[src/rtl/generic_mem_pkg.sv]
// Shared types and helpers for the generic_mem controller slice.
// Any file that needs the op encoding or the address-width helper imports this package.
package generic_mem_pkg;

  typedef enum logic {
    OP_RD = 1'b0,
    OP_WR = 1'b1
  } mem_op_e;

  localparam int DEF_DEPTH = 8;
  localparam int DEF_WIDTH = 32;

  // Floor at 1 so a single-entry structure still gets a real pointer/address bit.
  function automatic int calc_awidth(input int depth);
    return (depth > 1) ? $clog2(depth) : 1;
  endfunction

  localparam int DEF_AWIDTH = calc_awidth(DEF_DEPTH);

  typedef struct packed {
    logic [DEF_AWIDTH-1:0] addr;
    logic [DEF_WIDTH-1:0]  data;
  } rsp_t;

endpackage

[src/rtl/generic_mem_rsp_fifo.sv]
// Synchronous circular-buffer FIFO of RSP_DEPTH entries of type T.
// Reports occupancy, empty and full; a push while full or a pop while empty is ignored.
module generic_mem_rsp_fifo
  import generic_mem_pkg::*;
#(
  parameter int  RSP_DEPTH = 4,
  parameter type T         = rsp_t,
  localparam int PW        = calc_awidth(RSP_DEPTH),
  localparam int CW        = $clog2(RSP_DEPTH + 1)
) (
  input  logic          clk,
  input  logic          rst_n,
  input  logic          push,
  input  T              push_data,
  input  logic          pop,
  output T              pop_data,
  output logic [CW-1:0] cnt,
  output logic          empty,
  output logic          full
);

  T              mem_q [RSP_DEPTH];
  logic [PW-1:0] wr_ptr_q, wr_ptr_d;
  logic [PW-1:0] rd_ptr_q, rd_ptr_d;
  logic [CW-1:0] cnt_q, cnt_d;
  logic          do_push, do_pop;

  function automatic logic [PW-1:0] ptr_inc(input logic [PW-1:0] ptr);
    return (ptr == PW'(RSP_DEPTH - 1)) ? '0 : ptr + 1'b1;
  endfunction

  assign empty    = (cnt_q == '0);
  assign full     = (cnt_q == CW'(RSP_DEPTH));
  assign cnt      = cnt_q;
  assign do_push  = push && !full;
  assign do_pop   = pop && !empty;
  assign pop_data = mem_q[rd_ptr_q];

  always_comb begin
    wr_ptr_d = wr_ptr_q;
    rd_ptr_d = rd_ptr_q;
    cnt_d    = cnt_q;
    if (do_push) wr_ptr_d = ptr_inc(wr_ptr_q);
    if (do_pop)  rd_ptr_d = ptr_inc(rd_ptr_q);
    // Simultaneous push and pop leaves the count where it was.
    case ({do_push, do_pop})
      2'b10:   cnt_d = cnt_q + 1'b1;
      2'b01:   cnt_d = cnt_q - 1'b1;
      default: cnt_d = cnt_q;
    endcase
  end

  always_ff @(posedge clk) begin
    if (!rst_n) begin
      wr_ptr_q <= '0;
      rd_ptr_q <= '0;
      cnt_q    <= '0;
    end else begin
      wr_ptr_q <= wr_ptr_d;
      rd_ptr_q <= rd_ptr_d;
      cnt_q    <= cnt_d;
    end
  end

  // Payload storage needs no reset; the pointers decide what is visible.
  always_ff @(posedge clk) begin
    if (do_push) mem_q[wr_ptr_q] <= push_data;
  end

endmodule

[src/rtl/generic_mem_ctrl.sv]
// Request-side controller for generic_mem: registered issue stage, one-cycle return stage,
// and a credit-guarded response FIFO so every issued read has a guaranteed slot.
module generic_mem_ctrl
  import generic_mem_pkg::*;
#(
  parameter int  DEPTH     = 8,
  parameter int  WIDTH     = 32,
  parameter int  RSP_DEPTH = 4,
  localparam int AWIDTH    = calc_awidth(DEPTH)
) (
  input  logic              clk,
  input  logic              rst_n,
  input  logic              req_valid,
  output logic              req_ready,
  input  logic              req_wr,
  input  logic [AWIDTH-1:0] req_addr,
  input  logic [WIDTH-1:0]  req_wdata,
  output logic              rsp_valid,
  input  logic              rsp_ready,
  output logic [AWIDTH-1:0] rsp_addr,
  output logic [WIDTH-1:0]  rsp_data,
  output logic              mem_wr_en,
  output logic [AWIDTH-1:0] mem_wr_addr,
  output logic [WIDTH-1:0]  mem_wr_data,
  output logic              mem_rd_en,
  output logic [AWIDTH-1:0] mem_rd_addr,
  input  logic [WIDTH-1:0]  mem_rd_data
);

  localparam int CW = $clog2(RSP_DEPTH + 1);
  localparam int SW = CW + 2;

  typedef struct packed {
    logic [AWIDTH-1:0] addr;
    logic [WIDTH-1:0]  data;
  } entry_t;

  logic              rst_n_q;
  logic              mem_wr_en_q, mem_wr_en_d;
  logic [AWIDTH-1:0] mem_wr_addr_q, mem_wr_addr_d;
  logic [WIDTH-1:0]  mem_wr_data_q, mem_wr_data_d;
  logic              mem_rd_en_q, mem_rd_en_d;
  logic [AWIDTH-1:0] mem_rd_addr_q, mem_rd_addr_d;
  logic              s2_rd_q, s2_rd_d;
  logic [AWIDTH-1:0] s2_addr_q, s2_addr_d;

  logic [CW-1:0]     rsp_cnt;
  logic              rsp_empty, rsp_full, rsp_push;
  logic [SW-1:0]     credit_used;
  logic              req_fire;
  mem_op_e           req_op;
  entry_t            push_entry, pop_entry;

  // Reads in S1 and S2 already own a FIFO slot, so ready looks only at registered state.
  assign credit_used = SW'(rsp_cnt) + SW'(mem_rd_en_q) + SW'(s2_rd_q);
  assign req_ready   = rst_n_q && (credit_used < SW'(RSP_DEPTH));
  assign req_fire    = req_valid && req_ready;
  assign req_op      = req_wr ? OP_WR : OP_RD;

  always_comb begin
    mem_wr_en_d   = 1'b0;
    mem_wr_addr_d = mem_wr_addr_q;
    mem_wr_data_d = mem_wr_data_q;
    mem_rd_en_d   = 1'b0;
    mem_rd_addr_d = mem_rd_addr_q;
    s2_rd_d       = mem_rd_en_q;
    s2_addr_d     = mem_rd_addr_q;
    if (req_fire) begin
      if (req_op == OP_WR) begin
        mem_wr_en_d   = 1'b1;
        mem_wr_addr_d = req_addr;
        mem_wr_data_d = req_wdata;
      end else begin
        mem_rd_en_d   = 1'b1;
        mem_rd_addr_d = req_addr;
      end
    end
  end

  always_ff @(posedge clk) begin
    if (!rst_n) begin
      rst_n_q       <= 1'b0;
      mem_wr_en_q   <= 1'b0;
      mem_wr_addr_q <= '0;
      mem_wr_data_q <= '0;
      mem_rd_en_q   <= 1'b0;
      mem_rd_addr_q <= '0;
      s2_rd_q       <= 1'b0;
      s2_addr_q     <= '0;
    end else begin
      rst_n_q       <= 1'b1;
      mem_wr_en_q   <= mem_wr_en_d;
      mem_wr_addr_q <= mem_wr_addr_d;
      mem_wr_data_q <= mem_wr_data_d;
      mem_rd_en_q   <= mem_rd_en_d;
      mem_rd_addr_q <= mem_rd_addr_d;
      s2_rd_q       <= s2_rd_d;
      s2_addr_q     <= s2_addr_d;
    end
  end

  assign push_entry = '{addr: s2_addr_q, data: mem_rd_data};
  assign rsp_push   = s2_rd_q && !rsp_full;

  generic_mem_rsp_fifo #(
    .RSP_DEPTH (RSP_DEPTH),
    .T         (entry_t)
  ) u_rsp_fifo (
    .clk       (clk),
    .rst_n     (rst_n),
    .push      (rsp_push),
    .push_data (push_entry),
    .pop       (rsp_ready),
    .pop_data  (pop_entry),
    .cnt       (rsp_cnt),
    .empty     (rsp_empty),
    .full      (rsp_full)
  );

  assign rsp_valid   = !rsp_empty;
  assign rsp_addr    = pop_entry.addr;
  assign rsp_data    = pop_entry.data;
  assign mem_wr_en   = mem_wr_en_q;
  assign mem_wr_addr = mem_wr_addr_q;
  assign mem_wr_data = mem_wr_data_q;
  assign mem_rd_en   = mem_rd_en_q;
  assign mem_rd_addr = mem_rd_addr_q;

endmodule
[config.mk]
export PLATFORM = asap7
export DESIGN_NAME = generic_mem_ctrl
export DESIGN_NICKNAME = d
export VERILOG_FILES = /design/src/rtl/generic_mem_pkg.sv /design/src/rtl/generic_mem_rsp_fifo.sv /design/src/rtl/generic_mem_ctrl.sv
export SDC_FILE = /design/constraint.sdc
export NUM_CORES = 1
export LEC_CHECK = 0
export BUFFER_PORTS_ARGS = -buffer_cell BUFx3_ASAP7_75t_R
export CAP_MARGIN = 20
export CORE_MARGIN = 1.5
export CORE_UTILIZATION = 35
export CORNER = BC
export CTS_BUF_LIST = BUFx4_ASAP7_75t_R
export CTS_CLUSTER_SIZE = 28
export DETAILED_ROUTE_END_ITERATION = 10
export GPL_ROUTABILITY_DRIVEN = 0
export SYNTH_ARGS = -nofsm -noshare
export SYNTH_HDL_FRONTEND = slang
export SYNTH_SLANG_ARGS = --single-unit
[constraint.sdc]
# times in ps, capacitances in fF
create_clock -name clk -period 250 [get_ports clk]
set_input_delay 37.5 -clock clk [delete_from_list [all_inputs] [get_ports clk]]
set_output_delay 37.5 -clock clk [all_outputs]
set_load 2 [all_outputs]
# Word-level counts from Yosys, hierarchy flattened
# Memories as Yosys holds them, arrays and structs flattened. A register that Yosys moved wholly into a read port is not among the register bits.
# Cells that the tools add are included.
# op_classes
addsub	6
magnitude_cmp	1
n_eq_ne	5
n_mux	11
n_bitwise	1
n_reduce_logical	12
# ops
operator	count
$mux W2	4
$eq A2 B2 Y1 const B	3
$mux W1	6
$pmux W3 S2	1
$reduce_and A2 Y1	3
$add A4 B1 Y5	1
$logic_and A1 B1 Y1	5
$lt A5 B3 Y1 const B	1
$add A2 B1 Y2 const B	2
$add A3 B1 Y4	1
$add A3 B1 Y3 const B	1
$eq A3 B3 Y1 const B	1
$logic_not A3 Y1	1
$sub A3 B1 Y3 const B	1
$eq A2 B1 Y1 const B	1
$logic_not A1 Y1	2
$reduce_bool A2 Y1	1
$not A1 Y1	1
# word_totals
register_bits	52
ram_bits	140
input_bits	72
output_inout_bits	77
wordCells	48
mem_count	1
# mem_list
name	depth	word_bits	read_ports	rd_clocked_by_memory_dff	wr	line_no	source
u_rsp_fifo.mem_q	4	35	1	1	1	generic_mem_rsp_fifo.sv:22	T mem_q [RSP_DEPTH];

# Depth between registers and ports, before layout
# Gate-level depths: netlist (run 1).
# depth
word_depth	6
mapped_depth	7
mapped_depth_nobuf	4

# Hierarchy
# Synthesis (run 1) repeated with hierarchy kept, for this count alone.
# unflattened
cells_unflattened	1019
area_unflattened_um2	127.794
# by_module_without_submodules
module	n_inst	cells_per_inst	area_per_inst_um2	seq_area_each_um2
generic_mem_rsp_fifo	1	817	100.719	43.448
generic_mem_ctrl	1	202	27.075	13.122

# Least setup slack after synthesis (run 1)
# No wires, ideal clock.
# synth_path
path_kind	reg-to-reg
startpoint	register u_rsp_fifo.cnt_q[0], in the netlist u_rsp_fifo.cnt[0]
endpoint	register mem_wr_data_q[2], in the netlist mem_wr_data[2]
setup_time_ps	15.2
arrival_ps	171.9
required_ps	234.8
path_slack_ps	62.9
path_stages_with_launch	8
path_buffers	3
period_less_slack_ps	187.1
cell_sequence	DFFHQNx1 -> BUFx6f -> AOI211x1 -> OR5x1 -> BUFx6f -> BUFx12f -> NAND2x1 -> OA211x2
# synth_via
elab_chain_len	6
# synth_lines
item	line_no	source
start: declaration	generic_mem_rsp_fifo.sv:25	logic [CW-1:0] cnt_q, cnt_d;
start signal: assignment	generic_mem_rsp_fifo.sv:61	cnt_q <= cnt_d;
$add A3 B1 Y4	generic_mem_ctrl.sv:55	assign credit_used = SW'(rsp_cnt) + SW'(mem_rd_en_q) + SW'(s2_rd_q);
$add A4 B1 Y5	generic_mem_ctrl.sv:55	
$lt A5 B3 Y1	generic_mem_ctrl.sv:56	assign req_ready = rst_n_q && (credit_used < SW'(RSP_DEPTH));
$logic_and A1 B1 Y1	generic_mem_ctrl.sv:56	
$logic_and A1 B1 Y1	generic_mem_ctrl.sv:57	assign req_fire = req_valid && req_ready;
$reduce_and A2 Y1 (no source line)	n/a	
end signal: assignment	generic_mem_ctrl.sv:94	mem_wr_data_q <= mem_wr_data_d;
end: declaration	generic_mem_ctrl.sv:41	logic [WIDTH-1:0] mem_wr_data_q, mem_wr_data_d;
# No other way between the ends.
# A chain may end at the register's enable or synchronous reset.

==> results.toml, run 1 <==
[power]
total_leakage_power_nw = 109
maximum_ir_drop_on_the_vdd_rail_v = 0.00488
power_density_normalized_to_cell_area_nw_per_um2 = 16000

[logic_synthesis]
synthFlopType = "DFFHQNx1_ASAP7_75t_R"
postSynth.asyncResetShare_pct = 0
synth.lib_cells_used.distinct = 26
yosys.area.top_type = "DFFHQNx1_ASAP7_75t_R"
synth_seq_cells = 194
synth_largest_type_area_fraction_pct = 44.9
ys_warn_count = 1
syn_area_per_cell_um2 = 0.124
synth_fp_nets = 1091
synthTopCellsByArea = "DFFHQNx1_ASAP7_75t_R, AO21x1_ASAP7_75t_R, NAND2x1_ASAP7_75t_R"
synth_seq_area_share_pct = 44.9
gate_count_post_synth = 1019
netlist_area_um2 = 126

[timing]
skew_ps = 5.42
finalSetupViolations = 30
finalMaxSlewViolations = 0
slew_headroom_pct = 72.6
final.setup.tns_ps = -331
post_layout_min_period_ps = 267
grt_setup_unrepaired = "true"
fmax_mhz = 3750
final_cycle_share_pct = 107
tightest_slew_ps = 87.8
setup_slack_ps = -16.8
hold_viol = 0

[global_route]
grt_max_degree = 54
wire_length_of_the_first_global_routing_pass_um = 4270
first_global_vias = 8353
gr-total-overflow = 0
grt_usage_pct = 6.88

[setup_path]
setup.worst_path.end_class = "primary output"
worst-path-max-fanout = 7
worst-setup-path-type = "reg -> out"
critPathSlowestCell = "DFFHQNx3_ASAP7_75t_R"
critical-path-top-delay-family = "buffers and inverters"
cp_data_arrival_time_ps = 229
critical_path_required_ps = 213
count_of_buffer_and_inverter_cells_on_the_critical_path = 4
critPathMaxStageDelay_ps = 57
path_cells = "BUFx6f, BUFx12f, BUFx16f, OA211x2, AO21x1, BUFx3"
timing.critical_path.from_type = "register"

[cells_and_area]
finalNetCount = 1326
stdcell_count = 1405
layout-area-overhead-vs-synth_pct = 22.1
final_core_util_pct = 43.6
layout-drive-gt1-share_pct = 36.8
final.fill_count = 1839
num_antenna_cells = 0
finish.instance_area_um2 = 154

[drt]
drc = 0
route.detailed.wl_per_inst_um = 2.06
drt_pre_antenna_iters = 4
routed_wirelength_um = 2900
via_count = 9189
route.detailed.vias_per_inst = 6.54
antenna_left = 0
drt-initial-drc-count = 200

[cts]
clk_transition_reported_paths_ps = 23
cts_sinks = 194
root_buffer = "BUFx4_ASAP7_75t_R"
clk-insertion-delay-late_ps = 60
clock_tree.htree_level_count = 4
clock_tree_from_tritoncts = "done"
cts_max_path_buffers = 2
cts_buffers = 17

[floorplan]
dieArea_um2 = 482
num_rows = 69
pin_count = 149
die_h_um = 22.0
die_x_um = 22.0
design.core.area_um2 = 352
start_util_pct = 35.7

[placement]
place_inst = 1256
detailedPlacementHpwl_um = 1820
placement.io_buffers = 148
placement.cell_area_um2 = 139
dp_slack_ps = 45.4

[status]
run_status = "finished, violations left"
violated_checks = "setup timing"

[flow_run]
cap_viol_max_count = 0

[min_path]
hold_class = "in -> reg"
-- synthesized netlist by cell type (2+ instances only) --
cell type,instances
DFFHQNx1_ASAP7_75t_R,194
AO21x1_ASAP7_75t_R,171
INVx1_ASAP7_75t_R,157
NAND2x1_ASAP7_75t_R,109
AND3x1_ASAP7_75t_R,78
OA211x2_ASAP7_75t_R,75
NOR2x1_ASAP7_75t_R,72
BUFx2_ASAP7_75t_R,53
OA21x2_ASAP7_75t_R,43
BUFx3_ASAP7_75t_R,15
AND2x2_ASAP7_75t_R,11
AOI21x1_ASAP7_75t_R,6
OR3x1_ASAP7_75t_R,5
AND4x1_ASAP7_75t_R,4
BUFx12f_ASAP7_75t_R,4
BUFx4f_ASAP7_75t_R,4
BUFx6f_ASAP7_75t_R,3
NAND2x2_ASAP7_75t_R,3
OR4x1_ASAP7_75t_R,3
OR5x1_ASAP7_75t_R,2
XNOR2x2_ASAP7_75t_R,2
-- cell usage in the layout (no fill, tap or decap), types with 4 or more instances in the layout --
cell type               n
BUFx6f_ASAP7_75t_R     10
AND4x1_ASAP7_75t_R      4
DFFHQNx1_ASAP7_75t_R  193
OA211x2_ASAP7_75t_R    75
NAND2x2_ASAP7_75t_R     5
AO21x1_ASAP7_75t_R    171
AND2x2_ASAP7_75t_R     11
AOI21x1_ASAP7_75t_R     6
INVx4_ASAP7_75t_R       4
NOR2x1_ASAP7_75t_R     72
BUFx12f_ASAP7_75t_R     6
OA21x2_ASAP7_75t_R     43
OR3x1_ASAP7_75t_R       5
INVx1_ASAP7_75t_R     157
AND3x1_ASAP7_75t_R     78
BUFx3_ASAP7_75t_R     169
BUFx4_ASAP7_75t_R      17
NAND2x1_ASAP7_75t_R   107
BUFx2_ASAP7_75t_R     103
-- cell families after synthesis --
logic type      after synthesis  synth area share [%]
fa+ha+maj                     1                 0.104
flops                       194                  44.9
xor+xnor                      2                 0.255
simple gates                288                  20.3
compound gates              298                  23.2
buf+inv                     236                  11.1
-- routing by layer --
metal | routed length [µm] | part of all wire [%] | track usage [%] | vias up
M1 | - | - | - | 3782
M2 | 1260 | 43 | 16.2 | 4904
M3 | 1310 | 45 | 12.8 | 420
M4 | 249 | 8.6 | 2.82 | 83
M5 | 83 | 2.9 | 1.83 | 0
M6 | 0 | 0 | 0 | 0
M7 | 0 | 0 | 0 | -
-- worst reg2reg max path: cells and delay by family, from the launching register on --
kind,cells,stage delay [ps]
and+or+nand+nor,2,70
DFF,1,53
AOI/OAI and AO/OA,2,43
buffers and inverters,1,33
-- metrics by stage --
step	hold WS, ps	power, mW
2_1_floorplan	28.3	1.67
3_3_place_gp	37.4	1.82
3_5_place_dp	37.7	1.82
4_1_cts	0.0974	2.47
5_1_grt	0.171	2.53
6_report	4.00	2.46
-- final cells by class --
class	instances	area [µm²]	share of cell area (%)
Inverter	157	6.87	4.47
Clock inverter	15	1.95	1.27
Timing Repair Buffer	295	27.1	17.6
Sequential cell	194	56.6	36.8
Tap cell	138	4.02	2.62
Multi-Input combinational cell	589	55.4	36.1
Clock buffer	17	1.74	1.13
-- flip-flops by register name, summed over array words and instances (netlist names), named ones only --
register and cells:
mem_rd_addr 3, s2_addr_q 3, mem_rd_en 1, u_rsp_fifo.cnt 3, u_rsp_fifo.wr_ptr_q 2, u_rsp_fifo.rd_ptr_q 2, mem_wr_addr 3, rst_n_q 1
s2_rd_q 1, mem_wr_data 32, mem_wr_en 1, u_rsp_fifo.mem_q 140
-- worst paths after layout --
kind | slack, ps | cells past startpoint | from | end
max | -17 | 6 | register | rsp_addr[2]
min | 4 | 3 | mem_rd_data[3] | u_rsp_fifo.mem_q[0][3]
max reg2reg | 42 | 5 | mem_rd_en | mem_wr_data[7]
min reg2reg | 38 | 1 | u_rsp_fifo.mem_q[1][32] | u_rsp_fifo.mem_q[1][32]
-- where the power goes --
| part | internal (mW) | total (mW) | switching [mW] |
|---|---|---|---|
| registers | 1.27 | 1.32 | 0.0524 |
| clock network | 0.204 | 0.658 | 0.454 |
| logic | 0.306 | 0.486 | 0.180 |
-- repair_timing --
action | CTS | global route
endpoints found under the setup margin | 35 | 35
setup buffers | 1 | 5
hold buffers | 86 | 17
pin swaps | 0 | 15
hold endpoints to repair | 169 | 22
gates cloned | 0 | 9
resized for setup | 3 | 23
Note: power is estimated with default switching activity, not from simulation.
==> run 2, diff against run 1 <==
--- a/config.mk
+++ b/config.mk
@@ -14,6 +14,7 @@
 export CTS_CLUSTER_SIZE = 28
 export DETAILED_ROUTE_END_ITERATION = 10
 export GPL_ROUTABILITY_DRIVEN = 0
+export REMOVE_ABC_BUFFERS = 1
 export SYNTH_ARGS = -nofsm -noshare
 export SYNTH_HDL_FRONTEND = slang
 export SYNTH_SLANG_ARGS = --single-unit
==> results.toml, run 2 (same netlist as run 1, synthesis figures left out) <==
[timing]
slew_headroom_pct = 67.8
tightest_slew_ps = 103
fmax_mhz = 3840
post_layout_min_period_ps = 260
finalMaxSlewViolations = 0
grt_setup_unrepaired = "true"
hold_viol = 0
skew_ps = 5.27
post_route_worst_hold_slack_ps = 3.71
final_cycle_share_pct = 104
finalSetupViolations = 35
setup_slack_ps = -10.3

[cells_and_area]
final.fill_count = 1743
finish.instance_area_um2 = 152
largest_register_ff_count = 140
finalNetCount = 1306
multiInputGateArea_um2 = 55.5
largest_register = "u_rsp_fifo.mem_q"
mostFrequentLayoutCell = "DFFHQNx1_ASAP7_75t_R"
layout-drive-gt1-share_pct = 35.9
layout.cells.most_common_list = "DFFHQNx1_ASAP7_75t_R, AO21x1_ASAP7_75t_R, BUFx3_ASAP7_75t_R"
layout-area-overhead-vs-synth_pct = 21.1
regArea_um2 = 56.6
num_antenna_cells = 0

[cts]
cts_sinks = 194
clock_tree.htree_level_count = 4
clk-insertion-delay-late_ps = 60
cts_buffers = 17
clk_transition_reported_paths_ps = 26
clock_tree_from_tritoncts = "done"
cts_max_path_buffers = 2
root_buffer = "BUFx4_ASAP7_75t_R"

[global_route]
globalRoutem4Util_pct = 3.43
grt_most_used_layer = "M2"
grt_max_degree = 57
first_global_vias = 8328
grt_usage_pct = 7.02
gr-total-overflow = 0
m3_usage_pct = 13.2
wire_length_of_the_first_global_routing_pass_um = 4350
globalRoutem2Util_pct = 16.3

[flow_run]
cap_viol_max_count = 0

[setup_path]
worst-path-max-fanout = 10
worst_r2r_startpoint = "s2_rd_q"
critical_path_required_ps = 213
cp_data_arrival_time_ps = 223
r2r_path_end = "u_rsp_fifo.mem_q[0][11]"
timing.critical_path.from_type = "register"
worst-setup-path-type = "reg -> out"
setup.worst_path.end_class = "primary output"
depth_of_the_worst_register_to_register_path = 6
regToRegSetupSlack_ps = 40

[min_path]
hold_class = "in -> reg"
hold_start = "mem_rd_data[6]"
hold_path_end = "u_rsp_fifo.mem_q[3][6]"
hold_path_depth = 3

[power]
maximum_ir_drop_on_the_vdd_rail_v = 0.00428
total_leakage_power_nw = 106
power_density_normalized_to_cell_area_nw_per_um2 = 16300

[floorplan]
die_h_um = 22.0
design.core.area_um2 = 352
die_x_um = 22.0
dieArea_um2 = 482
start_util_pct = 35.7
num_rows = 69
pin_count = 149

[drt]
via_count = 9247
drc = 0
drt_pre_antenna_iters = 4
routed_wirelength_um = 2880
drt-initial-drc-count = 158
route.detailed.wl_per_inst_um = 2.08
antenna_left = 0
route.detailed.vias_per_inst = 6.68

[placement]
placement.io_buffers = 148
placement.cell_area_um2 = 139
detailedPlacementHpwl_um = 1780

[status]
violated_checks = "setup timing"
run_status = "finished, violations left"
[run 2: worst max-delay path, stage by stage, from the launching register on]
cell,delay [ps]
DFFHQNx3_ASAP7_75t_R,54
BUFx6f_ASAP7_75t_R,19
BUFx24_ASAP7_75t_R,20
NAND2x2_ASAP7_75t_R,6
OA211x2_ASAP7_75t_R,25
AO21x1_ASAP7_75t_R,17
BUFx3_ASAP7_75t_R,14
[run 2: what timing repair did]
item / 4_1_cts / 5_1_grt
hold buffers: 71 / 17
setup buffers: 3 / 0
resized for setup: 13 / 5
pin swaps: 0 / 5
endpoints found under the setup margin: 35 / 35
endpoints found under the hold margin: 166 / 23
cloned: 7 / 2
[run 2: stage by stage]
step           power (mW)  std cells  setup TNS (ps)  worst slack [ps]  utilization [%]
2_1_floorplan        1.66        940          -16457              -219                -
3_3_place_gp         1.82       1253               0              45.4             39.4
3_5_place_dp         1.82       1253               0              42.8             39.4
4_1_cts              2.50       1366            -266             -9.95             42.7
5_1_grt              2.56       1385            -507             -18.8             43.3
6_report             2.49       1385            -235             -10.3             43.3
[run 2: worst max-delay path by stage]
stage | start | end | slack, ps | cells past startpoint
2_1_floorplan | register | rsp_addr[0] | -219 | 2
3_3_place_gp | u_rsp_fifo.cnt[0] | mem_wr_data[6] | 45 | 5
3_5_place_dp | u_rsp_fifo.cnt[0] | mem_wr_data[14] | 43 | 5
4_1_cts | register | rsp_data[20] | -10 | 6
5_1_grt | register | rsp_data[17] | -19 | 6
6_report | register | rsp_data[17] | -10 | 6
[run 2: area by class of cell]
type	instances	share of cell area (%)
flip-flops and latches	194	37.1
inverters	157	4.52
clock buffers	17	1.14
repair buffers	275	16.4
clock inverters	15	1.82
multi-input cells	589	36.4
well taps	138	2.64
[run 2: where the power goes]
| group | total (mW) | internal [mW] | switching [mW] |
|---|---|---|---|
| logic | 0.484 | 0.303 | 0.180 |
| clock network | 0.687 | 0.213 | 0.474 |
| registers | 1.32 | 1.27 | 0.0536 |
[run 2: metal layers]
| metal | vias up | wire length (µm) |
|---|---|---|
| M7 | - | 0 |
| M5 | 0 | 61 |
| M6 | 0 | 0 |
| M1 | 3742 | - |
| M3 | 492 | 1290 |
| M2 | 4947 | 1220 |
| M4 | 66 | 313 |
==> run 3, diff against run 2 <==
--- a/config.mk
+++ b/config.mk
@@ -8,12 +8,14 @@
 export BUFFER_PORTS_ARGS = -buffer_cell BUFx3_ASAP7_75t_R
 export CAP_MARGIN = 20
 export CORE_MARGIN = 1.5
-export CORE_UTILIZATION = 35
+export CORE_UTILIZATION = 50
 export CORNER = BC
 export CTS_BUF_LIST = BUFx4_ASAP7_75t_R
 export CTS_CLUSTER_SIZE = 28
 export DETAILED_ROUTE_END_ITERATION = 10
 export GPL_ROUTABILITY_DRIVEN = 0
+export HOLD_SLACK_MARGIN = 6.0
+export PLACE_DENSITY = 0.73
 export REMOVE_ABC_BUFFERS = 1
 export SYNTH_ARGS = -nofsm -noshare
 export SYNTH_HDL_FRONTEND = slang
==> results.toml, run 3 (same netlist as run 1, synthesis figures left out) <==
[cts]
clock_tree.htree_level_count = 4
clk_transition_reported_paths_ps = 23
cts_buffers = 17
clock_tree_from_tritoncts = "done"
clk-insertion-delay-late_ps = 58
root_buffer = "BUFx4_ASAP7_75t_R"
cts_max_path_buffers = 2
cts_sinks = 194

[floorplan]
num_rows = 58
design.core.area_um2 = 248
die_x_um = 18.9
pin_count = 149
start_util_pct = 50.8
die_h_um = 18.9
dieArea_um2 = 356

[cells_and_area]
regArea_um2 = 56.6
finalNetCount = 1354
stdcell_count = 1409
layout-area-overhead-vs-synth_pct = 22.7
multiInputGateArea_um2 = 55.5
layout-drive-gt1-share_pct = 38.1
num_antenna_cells = 0
mostFrequentLayoutCell = "DFFHQNx1_ASAP7_75t_R"
largest_register = "u_rsp_fifo.mem_q"
layout.cells.most_common_list = "DFFHQNx1_ASAP7_75t_R, AO21x1_ASAP7_75t_R, BUFx3_ASAP7_75t_R"
final.fill_count = 1275
largest_register_ff_count = 140

[drt]
antenna_left = 0
routed_wirelength_um = 2850
route.detailed.wl_per_inst_um = 2.02
drt-initial-drc-count = 219
via_count = 9532
drt_pre_antenna_iters = 4
drc = 0
route.detailed.vias_per_inst = 6.77

[timing]
grt_setup_unrepaired = "true"
fmax_mhz = 3830
tightest_slew_ps = 90.7
finalSetupViolations = 35
skew_ps = 4.03
hold_viol = 0
slew_headroom_pct = 71.7
post_layout_min_period_ps = 261
setup_slack_ps = -10.8
final_cycle_share_pct = 104
finalMaxSlewViolations = 0

[global_route]
gr-total-overflow = 0
grt_usage_pct = 9.00
wire_length_of_the_first_global_routing_pass_um = 4270
first_global_vias = 8577
grt_max_degree = 54

[setup_path]
critical-path-top-delay-family = "flip-flops"
setup.worst_path.end_class = "primary output"
cp_data_arrival_time_ps = 223
critical_path_required_ps = 213
regToRegSetupSlack_ps = 42
path_cells = "BUFx10, OA211x2, AO21x1, BUFx3"
timing.critical_path.from_type = "register"
critPathSlowestCell = "DFFHQNx3_ASAP7_75t_R"
count_of_buffer_and_inverter_cells_on_the_critical_path = 2
worst_r2r_startpoint = "u_rsp_fifo.cnt[1]"
critPathMaxStageDelay_ps = 65
worst-setup-path-type = "reg -> out"
worst-path-max-fanout = 26

[placement]
placement.io_buffers = 148
detailedPlacementHpwl_um = 1640
place_inst = 1231

[power]
design_power_total_mw = 2.45
power_density_normalized_to_cell_area_nw_per_um2 = 15800
total_leakage_power_nw = 109
maximum_ir_drop_on_the_vdd_rail_v = 0.00615

[min_path]
hold_start = "req_wdata[22]"
hold_class = "in -> reg"

[status]
violated_checks = "setup timing"
run_status = "finished, violations left"

[flow_run]
cap_viol_max_count = 0
[run 3: area by class of cell]
| cell class | count | share of cell area, % |
|---|---|---|
| multi-input cells | 589 | 35.9 |
| inverters | 157 | 4.45 |
| well taps | 116 | 2.19 |
| clock buffers | 17 | 1.12 |
| repair buffers | 323 | 18.8 |
| clock inverters | 13 | 0.859 |
| flip-flops and latches | 194 | 36.7 |
[run 3: tightest hold or removal path, delay by kind of cell]
family	cells	cell delay [ps]
AOI/OAI and AO/OA	1	21
buffers and inverters	2	22
[run 3: through the flow]
step	instance area, µm²	setup WS (ps)	utilization, %	TNS [ps]	hold WS [ps]
after floorplan	119	-219	-	-16457	28.3
after global placement	138	47.0	55.6	0	37.3
after detailed placement	138	45.2	55.6	0	37.7
after CTS	151	-7.14	60.7	-134	6.06
after global routing	154	-19.4	62.3	-546	6.07
final	154	-10.8	62.3	-266	9.97
[run 3: worst paths after layout]
check	end	depth (start not counted)
setup / recovery	rsp_data[22]	4
hold / removal	mem_wr_data[22]	3
setup reg to reg	u_rsp_fifo.mem_q[0][9]	6
hold reg to reg	u_rsp_fifo.mem_q[1][34]	1
[run 3: repair_timing]
item | CTS | global route
endpoints found under the setup margin | 35 | 35
cloned | 2 | 10
setup buffers | 1 | 3
hold buffers | 117 | 15
gates resized for setup | 18 | 30
hold endpoints to repair | 169 | 15
pin swaps | 1 | 9
[run 3: power breakdown]
group | internal, mW | switching, mW
combinational | 0.314 | 0.183
sequential | 1.27 | 0.0533
clock | 0.196 | 0.434
total | 1.78 | 0.670
[run 3: per-layer routing]
layer / global-route usage (%) / routed length [µm] / vias up
M7: 0 / 0 / -
M6: 0 / 0 / 0
M5: 2.30 / 76 / 0
M4: 4.45 / 380 / 75
M3: 16.4 / 1290 / 599
M2: 21.1 / 1100 / 5022
M1: - / - / 3836
